$ cat src/rtl/branch_unit.sv
// Instruction pointer and branch unit with hardware return-address stack.
// Falling-edge state, conditional JMP/CALL/RET, sticky OVF/UNF stack errors.
//
// Ports:
//   CLK, RST        : clock (falling edge active), async active-high reset
//   EN              : advance enable; 0 holds every piece of state
//   JMP_INST        : conditional jump strobe
//   CALL_INST       : conditional call strobe
//   RET_INST        : conditional return strobe (priority RET > CALL > JMP)
//   OP              : {required flag value, flag select}
//   FLAGS           : condition flag vector, 2**CW bits
//   TARGET          : jump/call destination
//   Addr            : current instruction address
//   TAKEN           : combinational, a redirect happens at the next edge
//   SP              : number of valid return-stack entries
//   FULL, EMPTY     : stack occupancy status
//   OVF, UNF        : sticky call-on-full / return-on-empty flags
module branch_unit #(
  parameter int AW = 8,
  parameter int DEPTH = 4,
  parameter int CW = 3,
  parameter logic [AW-1:0] RESET_VEC = '0
) (
  input  logic                         CLK,
  input  logic                         RST,
  input  logic                         EN,
  input  logic                         JMP_INST,
  input  logic                         CALL_INST,
  input  logic                         RET_INST,
  input  logic [CW:0]                  OP,
  input  logic [(2**CW)-1:0]           FLAGS,
  input  logic [AW-1:0]                TARGET,
  output logic [AW-1:0]                Addr,
  output logic                         TAKEN,
  output logic [$clog2(DEPTH+1)-1:0]   SP,
  output logic                         FULL,
  output logic                         EMPTY,
  output logic                         OVF,
  output logic                         UNF
);

  localparam int SPW = $clog2(DEPTH+1);
  localparam int IW  = (DEPTH > 1) ? $clog2(DEPTH) : 1;

  logic [AW-1:0]  addr_q;
  logic [AW-1:0]  addr_d;
  logic [AW-1:0]  addr_inc;
  logic [SPW-1:0] sp_q;
  logic [SPW-1:0] sp_d;
  logic [AW-1:0]  stack_q [DEPTH];
  logic [IW-1:0]  push_idx;
  logic [IW-1:0]  top_idx;
  logic           push;
  logic           cond;
  logic           full;
  logic           empty;
  logic           ret_sel;
  logic           call_sel;
  logic           jmp_sel;
  logic           do_ret;
  logic           do_call;
  logic           do_jmp;
  logic           ovf_hit;
  logic           unf_hit;
  logic           ovf_q;
  logic           unf_q;

  assign cond     = (FLAGS[OP[CW-1:0]] == OP[CW]);
  assign full     = (sp_q == SPW'(DEPTH));
  assign empty    = (sp_q == '0);
  assign addr_inc = addr_q + AW'(1);

  // SP never exceeds DEPTH <= 2**IW, so the low bits
  // address the slot and wrap correctly for top = SP-1.
  assign push_idx = sp_q[IW-1:0];
  assign top_idx  = push_idx - IW'(1);

  // Strobe priority: RET over CALL over JMP.
  assign ret_sel  = RET_INST;
  assign call_sel = CALL_INST & ~RET_INST;
  assign jmp_sel  = JMP_INST & ~CALL_INST & ~RET_INST;

  assign do_ret   = EN & ret_sel & cond & ~empty;
  assign do_call  = EN & call_sel & cond & ~full;
  assign do_jmp   = EN & jmp_sel & cond;
  assign unf_hit  = EN & ret_sel & cond & empty;
  assign ovf_hit  = EN & call_sel & cond & full;

  assign TAKEN    = do_ret | do_call | do_jmp;

  always_comb begin
    addr_d = addr_inc;
    sp_d   = sp_q;
    push   = 1'b0;
    unique case (1'b1)
      do_ret: begin
        addr_d = stack_q[top_idx];
        sp_d   = sp_q - SPW'(1);
      end
      do_call: begin
        addr_d = TARGET;
        sp_d   = sp_q + SPW'(1);
        push   = 1'b1;
      end
      do_jmp: begin
        addr_d = TARGET;
      end
      default: begin
      end
    endcase
  end

  always_ff @(negedge CLK or posedge RST) begin
    if (RST) begin
      addr_q <= RESET_VEC;
      sp_q   <= '0;
      ovf_q  <= 1'b0;
      unf_q  <= 1'b0;
      for (int i = 0; i < DEPTH; i++) begin
        stack_q[i] <= '0;
      end
    end else if (EN) begin
      addr_q <= addr_d;
      sp_q   <= sp_d;
      if (push) begin
        stack_q[push_idx] <= addr_inc;
      end
      if (ovf_hit) begin
        ovf_q <= 1'b1;
      end
      if (unf_hit) begin
        unf_q <= 1'b1;
      end
    end
  end

  assign Addr  = addr_q;
  assign SP    = sp_q;
  assign FULL  = full;
  assign EMPTY = empty;
  assign OVF   = ovf_q;
  assign UNF   = unf_q;

endmodule

$ cat config.mk
export PLATFORM = ihp-sg13g2
export DESIGN_NAME = branch_unit
export DESIGN_NICKNAME = d
export VERILOG_FILES = /design/src/rtl/branch_unit.sv
export SDC_FILE = /design/constraint.sdc
export NUM_CORES = 1
export LEC_CHECK = 0
export BUFFER_PORTS_ARGS = -buffer_cell sg13g2_buf_2
export CAP_MARGIN = 5
export CORE_UTILIZATION = 55
export DETAILED_ROUTE_END_ITERATION = 8
export PLACE_DENSITY = 0.81
export SLEW_MARGIN = 10
export SYNTH_ARGS = -nofsm -noshare
export SYNTH_HDL_FRONTEND = slang
export SYNTH_SLANG_ARGS = --single-unit
$ cat constraint.sdc
create_clock -name CLK -period 3.8 [get_ports CLK]
set_input_delay 0 -clock CLK [delete_from_list [all_inputs] [get_ports CLK]]
set_output_delay 0 -clock CLK [all_outputs]
set_load 0.03 [all_outputs]
; Word-level counts from Yosys, hierarchy flattened
; Cells that the tools add are included.
[word_totals]
output_inout_bits = 16
wordCells = 58
reg_bits = 45
input_bits = 26
[classes]
n_reduce_logical = 8
addsub = 4
bitwise_logic = 21
eq_ne = 2
mux = 11
order_cmp = 4
[ops]
columns = operator, count
row1 = bitwise mux 32 bit, 1
row2 = two-way mux 8 bit, 3
row3 = binary-select mux 8 bit (select 2 bit), 1
row4 = demux 8 bit (select 2 bit), 1
row5 = case mux 8 bit (2 select lines), 1
row6 = AND 1 bit, 13
row7 = "adder 8 x 1 -> 8 bit, second input constant", 1
row8 = AND reduction 2 bit, 4
row9 = ">= comparator 3 bit, second input constant", 2
row10 = inverter 2 -> 3 bit, 2
row11 = case mux 3 bit (2 select lines), 1
row12 = "< comparator 3 x 4 -> 1 bit, second input constant", 1
row13 = inverter 1 bit, 4
row14 = "adder 3 x 1 -> 3 bit, second input constant", 1
row15 = binary-select mux 1 bit (select 3 bit), 1
row16 = "== test 3 bit, second input constant", 1
row17 = logical NOT 3 bit, 1
row18 = "< comparator 3 x 1 -> 1 bit, second input constant", 1
row19 = "subtractor 3 x 1 -> 3 bit, second input constant", 1
row20 = two-way mux 1 bit, 2
row21 = bitwise OR 1 bit, 2
row22 = nonzero test 2 bit, 1
row23 = OR reduction 2 bit, 1
row24 = "subtractor 2 x 1 -> 2 bit, second input constant", 1
row25 = 2 further kinds, 2

; Logic depth before layout (Yosys ltp)
; Gate-level depths: netlist (run 1).
[logic_depth]
word_depth = 7
depth_mapped = 8
mapped_depth_nobuf = 6

==> results of run 1 <==
-- flip-flops by register name (all words and copies together) (netlist names) --
| name | flops |
|---|---|
| UNF | 1 |
| SP | 3 |
| OVF | 1 |
| stack_q | 32 |
| Addr | 8 |
-- cell type report --
type,count,area share
clock inverters,48,0.04881
repair buffers,66,0.1034
inverters,13,0.01322
flip-flops and latches,45,0.4119
clock buffers,9,0.02441
multi-input cells,160,0.3983
-- power by group through the flow --
stage | logic, W | registers (W) | clock network [W]
2_1_floorplan | 0.000352 | 0.000977 | 0.0000516
3_3_place_gp | 0.000501 | 0.000951 | 0.0000516
3_5_place_dp | 0.000510 | 0.000956 | 0.0000516
4_1_cts | 0.000514 | 0.000953 | 0.000306
5_1_grt | 0.000554 | 0.000965 | 0.000351
6_report | 0.000514 | 0.000952 | 0.000308
-- synth_stat cells --
cell type / number
buf_1: 10
a221oi_1: 2
nand2b_1: 4
nand3_1: 8
nand4_1: 4
o21ai_1: 13
a21oi_1: 4
buf_4: 1
a21o_1: 1
nor4_1: 1
nor3_2: 1
dfrbpq_1: 45
nor2b_1: 2
a22oi_1: 10
mux2_1: 37
inv_1: 14
or2_1: 10
or4_1: 1
nand2_1: 17
xor2_1: 1
nor3_1: 6
nor2_1: 12
nor4_2: 2
mux4_1: 9
or3_1: 2
and4_1: 1
xnor2_1: 7
and2_1: 5
buf_2: 2
-- final timing paths --
kind | start | endpoint | slack [ps] | cells after the start
setup / recovery | SP[1]$_DFFE_NP0P_ | TAKEN | 370 | 7
hold / removal | OVF$_DFFE_NP0P_ | OVF$_DFFE_NP0P_ | 310 | 1
setup reg to reg | SP[1]$_DFFE_NP0P_ | stack_q[6]$_DFFE_NP0P_ | 2120 | 7
hold reg to reg | OVF$_DFFE_NP0P_ | OVF$_DFFE_NP0P_ | 310 | 1
max in group asynchronous | RST | stack_q[14]$_DFFE_NP0P_ | 1230 | 4
min in group asynchronous | RST | OVF$_DFFE_NP0P_ | 2010 | 2
-- stage by stage --
stage | util | hold WS (ps) | total power [W]
2_1_floorplan | - | 298.6 | 0.001380
6_report | 0.6822 | 307.2 | 0.001774
4_1_cts | 0.6822 | 312.2 | 0.001772
3_3_place_gp | 0.6330 | 299.3 | 0.001504
5_1_grt | 0.6822 | 326.2 | 0.001870
3_5_place_dp | 0.6330 | 298.7 | 0.001518
-- critical path, cell delays in order (launching register included) --
cell	delay, ps
dfrbpq_1	180
buf_1	180
nor2_1	190
a221oi_1	150
nor2_1	180
buf_1	210
nor2_1	80
buf_2	120
-- logic make-up (layout without fill, tap and decap cells) --
| kind of cell | count (synthesis) | after routing | share of synthesized area |
|---|---|---|---|
| AOI/OAI and AO/OA | 30 | 30 | 0.06739 |
| xor gates and xnor gates | 8 | 8 | 0.02570 |
| buffers and inverters | 27 | 136 | 0.04016 |
| DFF | 45 | 45 | 0.4880 |
| muxes | 46 | 46 | 0.2245 |
| and+or+nand+nor | 76 | 76 | 0.1542 |
-- per-layer routing --
| layer | GRT usage | up-vias |
|---|---|---|
| Metal1 | - | 1084 |
| Metal2 | 0.2092 | 940 |
| Metal3 | 0.1191 | 61 |
| Metal4 | 0.003018 | 0 |
| Metal5 | 0 | - |
==> impl_metrics.py, run 1 <==
metrics = {
    "clock_network": {
        "clk_path_buf_depth": 2,
        "numCtsBuffers": 9,
        "ctsHoldBuffers": 0,
        "cts-resized-gates": 0,
        "cts.clk_slew.worst_paths_ps": 40,
        "cts-root-buf": "buf_4",
        "cts_tree": "built",
        "numClockSinks": 45,
        "htreeDepth": 3,
        "postCtsSetupBuffers": 0,
        "clk-insertion-delay-late_ps": 230,
    },
    "yosys": {
        "syn_area_mm2": 0.004518,
        "synth_area_leader_cell": "dfrbpq_1",
        "synth_seq_cells": 45,
        "netlist_instances": 232,
        "avgSynthCellArea_um2": 19.47,
        "syn_nets": 258,
        "yosysTopAreaCellShare": 0.4880,
        "synth-warning-count": 1,
        "synth_cell_types": 29,
        "synth_area_leaders": "dfrbpq_1, mux2_1, mux4_1",
        "yosysSeqAreaShare": 0.4880,
    },
    "die": {
        "start_util": 0.5759,
        "io_pins": 42,
        "fp-row-count": 23,
        "taps": 0,
        "die_height_um": 125.6,
        "core_region_area_mm2": 0.007845,
        "die_area_mm2": 0.01578,
        "die_w_um": 125.6,
    },
    "cells_and_area": {
        "layout_commonest_cell": "inv_1",
        "layout_common_cells": "inv_1, dfrbpq_1, buf_2",
        "seqCellArea_mm2": 0.002205,
        "nFillCells": 361,
        "syn2layout_area_growth_pct": 18.47,
        "num_antenna_cells": 0,
        "nets": 366,
        "drive_gt1_frac": 0.1554,
        "final_cells": 341,
        "fin_area_mm2": 0.005352,
        "multi_input_area_mm2": 0.002132,
    },
    "detailed_routing": {
        "wl_metal2_mm": 4.629,
        "wl_per_cell_um": 25.50,
        "drc_errors": 0,
        "drtPass1Iterations": 4,
        "dr_wl_metal3_mm": 3.745,
        "wirelength_mm": 8.694,
        "drtIter0Drc": 152,
        "top_layer": "Metal4",
        "vias_per_cell": 6.114,
        "postRouteAntennaNets": 0,
        "metal4_length_um": 320,
        "num_vias": 2085,
    },
    "power": {
        "irDropWorstVdd_uv": 2440,
        "clkPwrFrac": 0.174,
        "switching_share": 0.2873,
        "seqPwrFrac": 0.536,
        "p_switching_w": 0.0005095,
        "p_comb_frac": 0.290,
        "power_density_mw_per_mm2": 331.4,
        "leakagePower_nw": 187.7,
        "power.internal_w": 0.001264,
    },
    "grt": {
        "grt_max_degree": 9,
        "grt_pass1_vias": 2180,
        "grt_pass1_wl_mm": 13.90,
        "antenna_found_initial": 0,
        "grt_usage": 0.07992,
        "grt-ovfl-total": 0,
    },
    "setup_path": {
        "critPathKind": "reg -> out",
        "critPathArrivalTime_ps": 3430,
        "worst_setup_path_end_kind": "output pin",
        "required_ps": 3800,
        "path_max_fanout": 8,
        "cp-start-kind": "flop",
    },
    "place": {
        "gp_congestion": 0.4609,
        "post_dp_cell_area_mm2": 0.004966,
        "hpwlAfterDp_mm": 6.380,
        "placed_cells": 285,
        "port-buffer-count": 41,
        "dp_slack_ps": 409.5,
    },
    "status": {
        "status": "completed",
    },
    "sta": {
        "tightest_slew_ps": 431.4,
        "slew_headroom": 0.8279,
        "report.final.slew_viol_count": 0,
        "drv_fanout": 0,
        "grt_setup_unrepaired": "false",
        "fin_skew_ps": 13.78,
        "finalSetupViolations": 0,
        "hold_viol_final": 0,
        "setup_tns_ps": 0,
        "timing.final.ws_setup_ps": 369.1,
    },
    "flow_run": {
        "max_cap_viol_count": 0,
    },
    "min_path": {
        "hold_class": "reg -> reg",
    },
}
No activity file was read; power rests on OpenSTA's default activity.
==> run 2, diff against run 1 <==
CORE_MARGIN = 20   (was unset)
==> run 2 against run 1 <==
Effect of this change:
- combinational power hardly changed
- final cell count is 0.59% lower
- global-route usage is 0.57 points lower
- register-to-register slack better by 180 ps
- sequential share of layout area is 0.11 points higher
- count of clock-buffer cells in the layout stayed put
- critical path depth is 1 lower
- via count is 3.8% lower
- highest routed layer unchanged
- critical endpoint unchanged
==> impl_metrics.py, run 2 (same netlist as run 1, synthesis figures left out) <==
metrics = {
    "setup_path": {
        "critPathTopFamily": "buffers and inverters",
        "critPathKind": "reg -> out",
        "crit_path_frequent_cell": "nor2_1",
        "critPathArrivalTime_ps": 3240,
        "path_cells": "buf_1 > nor2_1 > a221oi_1 > nor2_1 > nor2_1 > buf_2",
        "path_max_fanout": 8,
        "path_buf_inv": 2,
        "worst_setup_path_end_kind": "output pin",
        "cp_slowest_cell": "buf_1",
        "critPathMaxStageDelay_ps": 230,
        "required_ps": 3800,
        "cp-start-kind": "flop",
    },
    "clock_network": {
        "clk_path_buf_depth": 2,
        "ctsHoldBuffers": 0,
        "postCtsSetupBuffers": 0,
        "htreeDepth": 3,
        "cts_tree": "built",
        "numCtsBuffers": 9,
        "cts-root-buf": "buf_4",
        "numClockSinks": 45,
        "cts.clk_slew.worst_paths_ps": 30,
        "clk-insertion-delay-late_ps": 230,
        "cts-resized-gates": 0,
    },
    "detailed_routing": {
        "drtPass1Iterations": 4,
        "wl_per_cell_um": 25.96,
        "drc_errors": 0,
        "vias_per_cell": 5.917,
        "drtIter0Drc": 120,
        "postRouteAntennaNets": 0,
        "num_vias": 2006,
        "wirelength_mm": 8.801,
    },
    "place": {
        "gp_congestion": 0.5609,
        "hpwlAfterDp_mm": 6.282,
        "dp_slack_ps": 418.6,
        "port-buffer-count": 41,
    },
    "grt": {
        "antenna_found_initial": 0,
        "grt_pass1_wl_mm": 13.91,
        "grt-ovfl-total": 0,
        "grt_pass1_vias": 2124,
        "grt_max_degree": 9,
        "grt_usage": 0.07420,
    },
    "die": {
        "io_pins": 42,
        "fp-row-count": 23,
        "core_region_area_mm2": 0.007845,
        "taps": 0,
        "die_height_um": 130.6,
        "die_w_um": 130.6,
        "die_area_mm2": 0.01706,
        "start_util": 0.5759,
    },
    "power": {
        "clkPwrFrac": 0.173,
        "leakagePower_nw": 189.9,
        "power_density_mw_per_mm2": 331.9,
        "power.total_w": 0.001772,
        "switching_share": 0.2870,
        "irDropWorstVdd_uv": 2685,
        "p_switching_w": 0.0005084,
        "p_comb_frac": 0.288,
        "seqPwrFrac": 0.538,
        "power.internal_w": 0.001263,
    },
    "sta": {
        "drv_fanout": 0,
        "fin_skew_ps": 13.68,
        "tightest_slew_ps": 455.9,
        "slew_headroom": 0.8182,
        "setup_tns_ps": 0,
        "timing.final.ws_setup_ps": 563.6,
        "finalSetupViolations": 0,
        "report.final.slew_viol_count": 0,
        "fin_hold_ws_ps": 306.6,
        "grt_setup_unrepaired": "false",
        "hold_viol_final": 0,
    },
    "cells_and_area": {
        "drive_gt1_frac": 0.1563,
        "regMostFlops": "stack_q",
        "syn2layout_area_growth_pct": 18.15,
        "layout_commonest_cell": "inv_1",
        "nFillCells": 352,
        "num_antenna_cells": 0,
        "nets": 364,
        "largest_register_ffs": 32,
        "layout_common_cells": "inv_1, dfrbpq_1, buf_2",
    },
    "min_path": {
        "hold_class": "reg -> reg",
    },
    "flow_run": {
        "max_cap_viol_count": 0,
    },
    "status": {
        "status": "completed",
    },
}
[run 2: cell types whose count changed in the layout (fill, tap and decap cells not counted)]
| cell | delta |
|---|---|
| buf_1 | -2 |
[run 2: cell type report]
type                            count  area (µm²)  area share
Clock inverter                     48       261.3     0.04895
Sequential cell                    45        2205      0.4130
Inverter                           13       70.76     0.01326
Timing Repair Buffer               64       538.9      0.1010
Clock buffer                        9       130.6     0.02447
Multi-Input combinational cell    160        2132      0.3994
[run 2: power by group through the flow]
stage / Combinational, W / Sequential [W] / Clock [W]
after global placement: 0.000498 / 0.000954 / 0.0000516
after global routing: 0.000553 / 0.000968 / 0.000346
after CTS: 0.000513 / 0.000954 / 0.000306
final: 0.000511 / 0.000954 / 0.000307
after floorplan: 0.000352 / 0.000977 / 0.0000516
after detailed placement: 0.000507 / 0.000958 / 0.0000516
[run 2: final timing paths]
path | start | endpoint | slack (ps) | depth (start not counted)
worst max-delay path | SP[1]$_DFFE_NP0P_ | TAKEN | 560 | 6
worst min-delay path | OVF$_DFFE_NP0P_ | OVF$_DFFE_NP0P_ | 310 | 1
worst max register to register | SP[0]$_DFFE_NP0P_ | stack_q[7]$_DFFE_NP0P_ | 2300 | 6
worst min register to register | OVF$_DFFE_NP0P_ | OVF$_DFFE_NP0P_ | 310 | 1
max in group asynchronous | RST | stack_q[19]$_DFFE_NP0P_ | 1240 | 4
min in group asynchronous | RST | stack_q[7]$_DFFE_NP0P_ | 2030 | 2
[run 2: worst reg2reg max path: stages (launching register included)]
cell      delay (ps)
dfrbpq_1         230
buf_1            240
inv_1            150
nor2_1           160
nand4_1          170
buf_1            240
mux2_1           190
[run 2: metal layers]
layer	wire length, µm	up-vias	GRT usage
Metal5	0	-	0
Metal4	219	0	0.003582
Metal3	3525	39	0.1087
Metal2	5056	884	0.1965
Metal1	-	1083	-
[run 2: metrics by stage]
| step | area [µm²] | instances | util |
|---|---|---|---|
| floorplan | 4518 | 232 | - |
| global placement | 4952 | 283 | 0.6311 |
| detailed placement | 4952 | 283 | 0.6311 |
| CTS | 5338 | 339 | 0.6804 |
| global route | 5338 | 339 | 0.6804 |
| finish | 5338 | 339 | 0.6804 |
==> run 3, diff against run 2 <==
RECOVER_POWER = 100   (was unset)
==> run 3 against run 2 <==
Effect of this change:
- flip-flop and latch count is the same
- register-to-register slack improved by 30 ps
- wire length down 0.28%
- combinational power down 3%
- power is 0.85% lower
- via count is essentially flat
- critical path depth stayed put
- final cell count stayed put
- setup slack worse by 26 ps
- sequential power is essentially flat
- worst hold slack hardly changed
- critical endpoint unchanged
- largest cell class unchanged
==> impl_metrics.py, run 3 (same netlist as run 1, synthesis figures left out) <==
metrics = {
    "status": {
        "status": "completed",
    },
    "setup_path": {
        "critPathKind": "reg -> out",
        "timing.rr.start": "SP[1]$_DFFE_NP0P_",
        "cp_slowest_cell": "buf_1",
        "critical_path.startpoint": "SP[1]$_DFFE_NP0P_",
        "r2r_end": "Addr[1]$_DFFE_NP0P_",
        "crit_path_frequent_cell": "nor2_1",
        "critPathArrivalTime_ps": 3260,
        "path_max_fanout": 8,
        "r2r_cells": 7,
        "required_ps": 3800,
        "path_cells": "buf_1 > nor2_1 > a221oi_1 > nor2_1 > nor2_1 > buf_1",
        "r2r_slack_ps": 2330,
        "worst_setup_path_end_kind": "output pin",
        "cp-start-kind": "flop",
        "critPathMaxStageDelay_ps": 230,
        "crit_end": "TAKEN",
    },
    "die": {
        "core_region_area_mm2": 0.007845,
        "taps": 0,
        "io_pins": 42,
        "start_util": 0.5759,
        "die_height_um": 130.6,
        "fp-row-count": 23,
        "die_w_um": 130.6,
        "die_area_mm2": 0.01706,
    },
    "detailed_routing": {
        "drtPass1Iterations": 4,
        "metal4_length_um": 247,
        "dr_wl_metal3_mm": 3.533,
        "wirelength_mm": 8.776,
        "num_vias": 2007,
        "vias_per_cell": 5.920,
        "drtIter0Drc": 110,
        "wl_per_cell_um": 25.89,
        "drc_errors": 0,
        "postRouteAntennaNets": 0,
        "wl_metal2_mm": 4.995,
    },
    "cells_and_area": {
        "nets": 364,
        "largest_register_ffs": 32,
        "syn2layout_area_growth_pct": 16.95,
        "drive_gt1_frac": 0.09735,
        "layout_commonest_cell": "inv_1",
        "num_antenna_cells": 0,
        "layout_common_cells": "inv_1, dfrbpq_1, buf_1",
        "fin_area_mm2": 0.005284,
        "regMostFlops": "stack_q",
    },
    "grt": {
        "antenna_found_initial": 0,
        "grt_max_degree": 9,
        "grt_pass1_vias": 2124,
        "grt_pass1_wl_mm": 13.91,
        "grt_usage": 0.07420,
        "grt-ovfl-total": 0,
    },
    "sta": {
        "fin_hold_ws_ps": 306.6,
        "finalSetupViolations": 0,
        "drv_fanout": 0,
        "fin_skew_ps": 13.67,
        "timing.final.ws_setup_ps": 537.4,
        "report.final.slew_viol_count": 0,
        "tightest_slew_ps": 460.4,
        "hold_viol_final": 0,
        "setup_tns_ps": 0,
        "grt_setup_unrepaired": "false",
        "slew_headroom": 0.8164,
    },
    "flow_run": {
        "max_cap_viol_count": 0,
    },
    "clock_network": {
        "clk-insertion-delay-late_ps": 230,
        "htreeDepth": 3,
        "cts.clk_slew.worst_paths_ps": 30,
        "ctsHoldBuffers": 0,
        "cts_tree": "built",
        "cts-resized-gates": 0,
        "numClockSinks": 45,
        "clk_path_buf_depth": 2,
        "numCtsBuffers": 9,
        "cts-root-buf": "buf_4",
        "postCtsSetupBuffers": 0,
    },
    "power": {
        "power.internal_w": 0.001252,
        "irDropWorstVdd_uv": 2686,
        "seqPwrFrac": 0.542,
        "clkPwrFrac": 0.174,
        "power_density_mw_per_mm2": 332.4,
        "switching_share": 0.2871,
        "p_comb_frac": 0.283,
        "p_switching_w": 0.0005043,
        "leakagePower_nw": 189.9,
    },
    "place": {
        "hpwlAfterDp_mm": 6.282,
        "post_dp_cell_area_mm2": 0.004952,
        "dp_slack_ps": 418.6,
        "port-buffer-count": 41,
        "gp_congestion": 0.5609,
    },
    "min_path": {
        "hold_class": "reg -> reg",
    },
}
## run 3: cell types whose count changed in the layout (fill, tap and decap cells not counted)
cell | previous run | this run
nor4_1 | 1 | 3
nor4_2 | 2 | 0
buf_1 | 23 | 41
buf_2 | 41 | 23
## run 3: final cells by class
cell class	instances	area (µm²)
Multi-Input combinational cell	160	2110
Inverter	13	70.76
Fill cell	368	2562
Clock inverter	48	261.3
Timing Repair Buffer	64	506.2
Clock buffer	9	130.6
Sequential cell	45	2205
## run 3: critical path, delay by kind of cell, from the launching register on
| kind | cells | cell delay (ps) |
|---|---|---|
| buffers and inverters | 2 | 390 |
| and+or+nand+nor | 3 | 360 |
| AOI/OAI and AO/OA | 1 | 200 |
| DFF | 1 | 190 |
## run 3: power by group through the flow
stage | Combinational (W) | Sequential (W) | Clock (W)
2_1_floorplan | 0.000352 | 0.000977 | 0.0000516
3_3_place_gp | 0.000498 | 0.000954 | 0.0000516
3_5_place_dp | 0.000507 | 0.000958 | 0.0000516
4_1_cts | 0.000513 | 0.000954 | 0.000306
5_1_grt | 0.000540 | 0.000968 | 0.000346
6_report | 0.000498 | 0.000953 | 0.000306
## run 3: worst min-delay path by stage
stage / slack, ps / cells after the start / start / to
6_report: 310 / 1 / OVF$_DFFE_NP0P_ / OVF$_DFFE_NP0P_
5_1_grt: 330 / 1 / OVF$_DFFE_NP0P_ / OVF$_DFFE_NP0P_
4_1_cts: 310 / 1 / OVF$_DFFE_NP0P_ / OVF$_DFFE_NP0P_
3_5_place_dp: 300 / 1 / OVF$_DFFE_NP0P_ / OVF$_DFFE_NP0P_
3_3_place_gp: 300 / 1 / OVF$_DFFE_NP0P_ / OVF$_DFFE_NP0P_
2_1_floorplan: 300 / 1 / stack_q[24]$_DFFE_NP0P_ / stack_q[24]$_DFFE_NP0P_
## run 3: through the flow
stage                     instances    util  power (W)
final                           339  0.6735   0.001756
after CTS                       339  0.6804   0.001774
after floorplan                 232       -   0.001380
after global placement          283  0.6311   0.001504
after global routing            339  0.6735   0.001853
after detailed placement        283  0.6311   0.001517
## run 3: routing by layer
| layer | vias to the layer above | share of wire | track usage |
|---|---|---|---|
| Metal2 | 886 | 0.57 | 0.1965 |
| Metal5 | - | 0 | 0 |
| Metal3 | 38 | 0.40 | 0.1087 |
| Metal4 | 0 | 0.028 | 0.003582 |
| Metal1 | 1083 | - | - |
